--- src/rtl/ibex_pkg.sv ---
// Shared types and constants for the interrupt front-end: FSM states and exc_cause encodings.
package ibex_pkg;

    typedef enum logic [1:0] {
        IRQ_IDLE = 2'd0,
        IRQ_REQ  = 2'd1,
        IRQ_HOLD = 2'd2
    } irq_fsm_e;

    localparam logic [5:0] EXC_CAUSE_IRQ_SOFTWARE_M = 6'h23;
    localparam logic [5:0] EXC_CAUSE_IRQ_TIMER_M    = 6'h27;
    localparam logic [5:0] EXC_CAUSE_IRQ_EXTERNAL_M = 6'h2B;
    localparam logic [5:0] EXC_CAUSE_IRQ_NM         = 6'h3F;

    // Fast causes are {IRQ_FAST_CAUSE_PREFIX, fast_id}
    localparam logic [1:0] IRQ_FAST_CAUSE_PREFIX = 2'b11;

endpackage

--- src/rtl/ibex_irq_sync.sv ---
// Parametrised-width two-flop synchroniser for asynchronous interrupt lines; both stages reset to 0.
module ibex_irq_sync #(
    parameter int unsigned WIDTH = 1
) (
    input  logic             clk_i,
    input  logic             rst_ni,
    input  logic [WIDTH-1:0] d_i,
    output logic [WIDTH-1:0] q_o
);

    logic [WIDTH-1:0] stage1_q;
    logic [WIDTH-1:0] stage2_q;

    always_ff @(posedge clk_i or negedge rst_ni) begin
        if (!rst_ni) begin
            stage1_q <= '0;
            stage2_q <= '0;
        end else begin
            stage1_q <= d_i;
            stage2_q <= stage1_q;
        end
    end

    assign q_o = stage2_q;

endmodule

--- src/rtl/ibex_irq_arbiter.sv ---
// Interrupt front-end: latches, masks and prioritises NMI, M-mode and fast sources behind a req/ack handshake.
// Define IBEX_IRQ_SYNC_EN to put a two-flop synchroniser on every irq_*_i input.
module ibex_irq_arbiter
    import ibex_pkg::*;
#(
    parameter int unsigned              NUM_FAST_IRQ   = 15,
    parameter logic [NUM_FAST_IRQ-1:0]  FAST_EDGE_MASK = '0,
    parameter int unsigned              FAST_ID_W      = 4
) (
    input  logic                      clk_i,
    input  logic                      rst_ni,
    input  logic                      irq_software_i,
    input  logic                      irq_timer_i,
    input  logic                      irq_external_i,
    input  logic [NUM_FAST_IRQ-1:0]   irq_fast_i,
    input  logic                      irq_nm_i,
    input  logic                      csr_mstatus_mie_i,
    input  logic [NUM_FAST_IRQ+2:0]   csr_mie_i,
    input  logic                      debug_mode_i,
    input  logic                      mret_i,
    input  logic                      irq_ack_i,
    output logic                      irq_req_o,
    output logic [5:0]                irq_cause_o,
    output logic                      irq_pending_o,
    output logic                      nmi_mode_o,
    output logic [NUM_FAST_IRQ+2:0]   csr_mip_o,
    output logic [1:0]                irq_fsm_o
);

    localparam int unsigned NIN = NUM_FAST_IRQ + 4;

    // Handshake: irq_req_o/irq_cause_o are registered and stay stable while irq_req_o = 1;
    // a request is taken on any cycle where irq_req_o & irq_ack_i, and may be withdrawn
    // (irq_req_o drops without ack) when it is no longer eligible.

    logic [NIN-1:0] irq_raw;
    logic [NIN-1:0] irq_in;

    assign irq_raw = {irq_nm_i, irq_fast_i, irq_external_i, irq_timer_i, irq_software_i};

`ifdef IBEX_IRQ_SYNC_EN
    ibex_irq_sync #(
        .WIDTH (NIN)
    ) u_irq_sync (
        .clk_i  (clk_i),
        .rst_ni (rst_ni),
        .d_i    (irq_raw),
        .q_o    (irq_in)
    );
`else
    assign irq_in = irq_raw;
`endif

    logic                    sw_in;
    logic                    tmr_in;
    logic                    ext_in;
    logic                    nm_in;
    logic [NUM_FAST_IRQ-1:0] fast_in;

    assign {nm_in, fast_in, ext_in, tmr_in, sw_in} = irq_in;

    irq_fsm_e                state_q;
    logic                    req_q;
    logic [5:0]              cause_q;
    logic                    cause_nmi_q;
    logic                    nmi_mode_q;
    logic [NUM_FAST_IRQ-1:0] prev_q;
    logic [NUM_FAST_IRQ-1:0] latch_q;
    logic [NUM_FAST_IRQ-1:0] latch_clr;
    logic [NUM_FAST_IRQ-1:0] fast_pend;
    logic [NUM_FAST_IRQ+2:0] enabled;
    logic                    nmi_ok;
    logic                    mask_ok;
    logic                    elig;
    logic                    req_ack;
    logic [5:0]              win_cause;
    logic                    win_nmi;

    assign req_ack   = (state_q == IRQ_REQ) & irq_ack_i;
    assign fast_pend = (FAST_EDGE_MASK & latch_q) | (~FAST_EDGE_MASK & fast_in);
    assign csr_mip_o = {fast_pend, ext_in, tmr_in, sw_in};
    assign enabled   = csr_mip_o & csr_mie_i;

    assign nmi_ok        = nm_in & ~nmi_mode_q;
    assign mask_ok       = (|enabled) & csr_mstatus_mie_i;
    assign elig          = ~debug_mode_i & (nmi_ok | mask_ok);
    assign irq_pending_o = (|enabled) | nm_in;

    // A taken fast request clears its own latch; cause_nmi_q keeps fast id 15 distinct from NMI.
    always_comb begin
        latch_clr = '0;
        if (req_ack && !cause_nmi_q && (cause_q[5:4] == IRQ_FAST_CAUSE_PREFIX)) begin
            for (int i = 0; i < NUM_FAST_IRQ; i++) begin
                if (cause_q[FAST_ID_W-1:0] == FAST_ID_W'(i)) begin
                    latch_clr[i] = 1'b1;
                end
            end
        end
    end

    // Lowest priority first so later assignments override; the ascending fast loop leaves the highest index.
    always_comb begin
        win_cause = '0;
        win_nmi   = 1'b0;
        if (nmi_ok) begin
            win_cause = EXC_CAUSE_IRQ_NM;
            win_nmi   = 1'b1;
        end else if (mask_ok) begin
            if (enabled[1]) win_cause = EXC_CAUSE_IRQ_TIMER_M;
            if (enabled[0]) win_cause = EXC_CAUSE_IRQ_SOFTWARE_M;
            if (enabled[2]) win_cause = EXC_CAUSE_IRQ_EXTERNAL_M;
            for (int i = 0; i < NUM_FAST_IRQ; i++) begin
                if (enabled[3+i]) win_cause = {IRQ_FAST_CAUSE_PREFIX, FAST_ID_W'(i)};
            end
        end
    end

    // Set wins over a simultaneous ack clear so a fresh edge is never lost.
    always_ff @(posedge clk_i or negedge rst_ni) begin
        if (!rst_ni) begin
            prev_q  <= '0;
            latch_q <= '0;
        end else begin
            prev_q  <= fast_in;
            latch_q <= ((latch_q & ~latch_clr) | (fast_in & ~prev_q)) & FAST_EDGE_MASK;
        end
    end

    always_ff @(posedge clk_i or negedge rst_ni) begin
        if (!rst_ni) begin
            state_q     <= IRQ_IDLE;
            req_q       <= 1'b0;
            cause_q     <= '0;
            cause_nmi_q <= 1'b0;
            nmi_mode_q  <= 1'b0;
        end else begin
            case (state_q)
                IRQ_IDLE: begin
                    if (elig) begin
                        state_q     <= IRQ_REQ;
                        req_q       <= 1'b1;
                        cause_q     <= win_cause;
                        cause_nmi_q <= win_nmi;
                    end
                end
                IRQ_REQ: begin
                    if (irq_ack_i) begin
                        state_q <= IRQ_HOLD;
                        req_q   <= 1'b0;
                    end else if (!elig) begin
                        state_q <= IRQ_IDLE;
                        req_q   <= 1'b0;
                    end
                end
                IRQ_HOLD: begin
                    state_q <= IRQ_IDLE;
                    req_q   <= 1'b0;
                end
                default: begin
                    state_q <= IRQ_IDLE;
                    req_q   <= 1'b0;
                end
            endcase

            if (req_ack && cause_nmi_q) begin
                nmi_mode_q <= 1'b1;
            end else if (mret_i) begin
                nmi_mode_q <= 1'b0;
            end
        end
    end

    assign irq_req_o   = req_q;
    assign irq_cause_o = cause_q;
    assign nmi_mode_o  = nmi_mode_q;
    assign irq_fsm_o   = state_q;

endmodule

--- config.mk ---
export PLATFORM = asap7
export DESIGN_NAME = ibex_irq_arbiter
export DESIGN_NICKNAME = d
export VERILOG_FILES = /design/src/rtl/ibex_pkg.sv /design/src/rtl/ibex_irq_sync.sv /design/src/rtl/ibex_irq_arbiter.sv
export SDC_FILE = /design/constraint.sdc
export NUM_CORES = 1
export LEC_CHECK = 0
export ABC_AREA = 1
export BUFFER_PORTS_ARGS = -buffer_cell BUFx4_ASAP7_75t_R
export CAP_MARGIN = 15
export CORE_AREA = 2 2 8 9.4
export CORNER = BC
export CTS_BUF_LIST = BUFx8_ASAP7_75t_R
export DETAILED_ROUTE_END_ITERATION = 10
export DIE_AREA = 0 0 10 11.4
export PLACE_DENSITY_LB_ADDON = 0.08
export SYNTH_ARGS = -nofsm -noshare
export SYNTH_HDL_FRONTEND = slang
export SYNTH_SLANG_ARGS = --single-unit
--- constraint.sdc ---
# times in ps, capacitances in fF
create_clock -name clk_i -period 390 [get_ports clk_i]
set_input_delay 117 -clock clk_i [delete_from_list [all_inputs] [get_ports clk_i]]
set_output_delay 117 -clock clk_i [all_outputs]
set_load 2 [all_outputs]
==> metrics.md <==
| Metric | Value |
|---|---|
| Dpl hpwl | `396 µm` |
| Slew @ Worst Pin | `38.8 ps` |
| Fillers | `259` |
| Final Skew | `0.715 ps` |
| Lkg Pwr | `13.9 nW` |
| Clk slew on worst S/H paths | `8 ps` |
| Worst setup EP type | `primary output` |
| Share of cells above drive strength 1 | `0.500` |
| Die ar. | `114 µm²` |
| WS Path Type | `input pin to primary output` |
| Final setup TNS | `0 ps` |
| Row cnt | `26` |
| Die Y | `11.4 µm` |
| Sequential share of the synthesized area | `0.263` |
| Distinct cells, synth | `28` |
| Final WL | `408 µm` |
| Root Driver | `BUFx8` |
| CTS Sinks | `10` |
| Worst rel slew slack | `0.879` |
| Status | `finished, final reports clean` |
| Commonest non-fill, non-tap cell in the layout | `BUFx4` |
| #FFs+latches synth | `10` |
| WL per Instance | `1.66 µm` |
| Hold buffers post-CTS | `0` |
| Drt pass-1 iters | `2` |
| CTS tree | `built` |
| Fmax | `2.86 GHz` |
| RSZ-0062 raised after global routing | `false` |
| Synth warn | `1` |
| Area Growth Syn to Fin | `57.5%` |
| Post-CTS Setup Inserts | `0` |
| Core area | `41.7 µm²` |
| Vias in the first global route | `1345` |
| First-pass GRT wire length | `645 µm` |
| WP data arrival | `232 ps` |
| TritonCTS Buffers | `3` |
| Fin crit share | `0.896` |
| Final Max Slew Viols | `0` |
| Final setup vio count | `0` |
| Die X | `10 µm` |
| # H-tree levels | `1` |
| Pwr dens | `7470 nW/µm²` |
| Syn avg cell area | `0.111 µm²` |
| Post-Syn Instances | `130` |
| Synth area leaders | `DFFASRHQNx1 (26%), NAND2x1 (11%), BUFx2 (9.6%), AOI21x1 (7.3%), INVx1 (6.4%)` |
| CP max FO | `4` |
| Synth Cell Area | `14.4 µm²` |
| Final Hold Viols | `0` |
| Via count | `1242` |
| Top-area cell type share of the netlist area | `0.263` |
| Largest net degree at the start of global routing | `11` |
| Max Cap Violations | `0` |
| Worst Hold Class | `register to register` |
| Nets@finish | `239` |
| DR DRC count | `0` |
| Worst setup SP type | `input pin` |
| N_diodes | `0` |
| Worst vdd ir | `1670 µV` |
| Post-CTS Resized | `0` |
| Tot GR Track Use | `0.0446` |
| Required time worst endpoint | `273 ps` |
| Initial Util | `0.346` |
| Max Root-Sink Buffers | `2` |
| Commonest cells after routing, fill and taps aside | `BUFx4 (71), INVx1 (21), NAND2x1 (18), DFFASRHQNx1 (10), TIEHIx1 (10)` |
| IO Port Bufs | `71` |
| Yosys top cell by area | `DFFASRHQNx1` |
| Drt via density | `5.05` |
| Worst-Skew Late Latency | `32 ps` |
| ANT nets after route | `0` |
| Io pins | `72` |
| DR iter-0 viols | `8` |
| Final Util | `0.545` |
| GP Congestion | `0.510` |
| Period minus WS final | `349 ps` |
| Residual overflow from global routing | `0` |
==> cells by family (layout without fill, tap and decap cells) <==
group	Yosys count	count (layout)	synth area share
simple gates	50	50	0.355
compound gates	27	27	0.209
flops	10	10	0.263
other cells	1	10	0.00303
buf+inv	42	97	0.171
==> layer usage <==
metal / track usage / routed length, µm / up-vias
M1: - / - / 512
M2: 0.0651 / 113 / 594
M3: 0.0869 / 185 / 91
M4: 0.0309 / 52 / 45
M5: 0.0378 / 56 / 0
M6: 0 / 0 / 0
M7: 0 / 0 / -
==> area by class of cell <==
class | instances | area, µm² | area share
Clock buffer | 3 | 0.525 | 0.0231
Inverter | 23 | 1.08 | 0.0475
Multi-Input combinational cell | 77 | 8.14 | 0.358
Sequential cell | 10 | 3.79 | 0.167
Tap cell | 52 | 1.52 | 0.0667
Tie cell | 10 | 0.437 | 0.0192
Timing Repair Buffer | 71 | 7.25 | 0.319
==> worst max-delay path: stages <==
cell,delay [ps]
BUFx4,17
AND2x4,15
AOI21x1,10
AND3x2,23
AND3x4,22
NAND3x1,7
BUFx4,20
==> state kept, by name, summed over array words and instances, names as in the netlist <==
signal and flops:
cause_nmi_q 1, irq_cause_o 6, irq_fsm_o 1, irq_req_o 1, nmi_mode_o 1
==> cells in the mapped netlist <==
| library cell | n |
|---|---|
| INVx5 | 1 |
| OAI21x1 | 6 |
| OA211x2 | 1 |
| NOR2x2 | 1 |
| AND3x2 | 2 |
| NAND2x2 | 1 |
| AO22x1 | 1 |
| AND3x1 | 3 |
| AND2x2 | 8 |
| AND4x2 | 1 |
| INVx1 | 21 |
| AND5x1 | 1 |
| OA21x2 | 3 |
| AO21x2 | 1 |
| NOR2x1 | 7 |
| AND2x4 | 2 |
| NOR3x1 | 1 |
| BUFx2 | 19 |
| INVx2 | 1 |
| AO21x1 | 5 |
| NAND3x1 | 3 |
| AOI211x1 | 1 |
| NAND2x1 | 18 |
| AOI21x1 | 9 |
| DFFASRHQNx1 | 10 |
| TIEHIx1 | 1 |
| AND4x1 | 1 |
| AND3x4 | 1 |
==> power breakdown <==
| part | total (mW) | internal (mW) | switching, mW |
|---|---|---|---|
| clock | 0.0475 | 0.0347 | 0.0129 |
| sequential | 0.0428 | 0.0399 | 0.00291 |
| combinational | 0.0795 | 0.0431 | 0.0364 |
==> per-stage QoR <==
step	std cells	power [mW]	setup slack [ps]	hold slack [ps]	instance area (µm²)
finish	246	0.170	40.7	37.8	22.7
global route	246	0.175	37.4	38.5	22.7
CTS	246	0.172	40.5	37.9	22.7
detailed placement	243	0.124	40.7	37.2	22.2
global placement	243	0.123	41.1	37.5	22.2
floorplan	139	0.0898	79.7	36.0	14.8
==> path summary, 6_finish.rpt <==
check                                from  depth (start not counted)             end  slack, ps
max                         irq_fast_i[2]                          7   irq_pending_o         41
min                        irq_cause_o[5]                          1  irq_cause_o[5]         38
max reg2reg                    nmi_mode_o                          6  irq_cause_o[0]        236
min reg2reg                irq_cause_o[5]                          1  irq_cause_o[5]         38
max in group asynchronous          rst_ni                          1  irq_cause_o[0]        294
min in group asynchronous          rst_ni                          1       irq_req_o         86
Note: power is estimated with default switching activity, not from simulation.
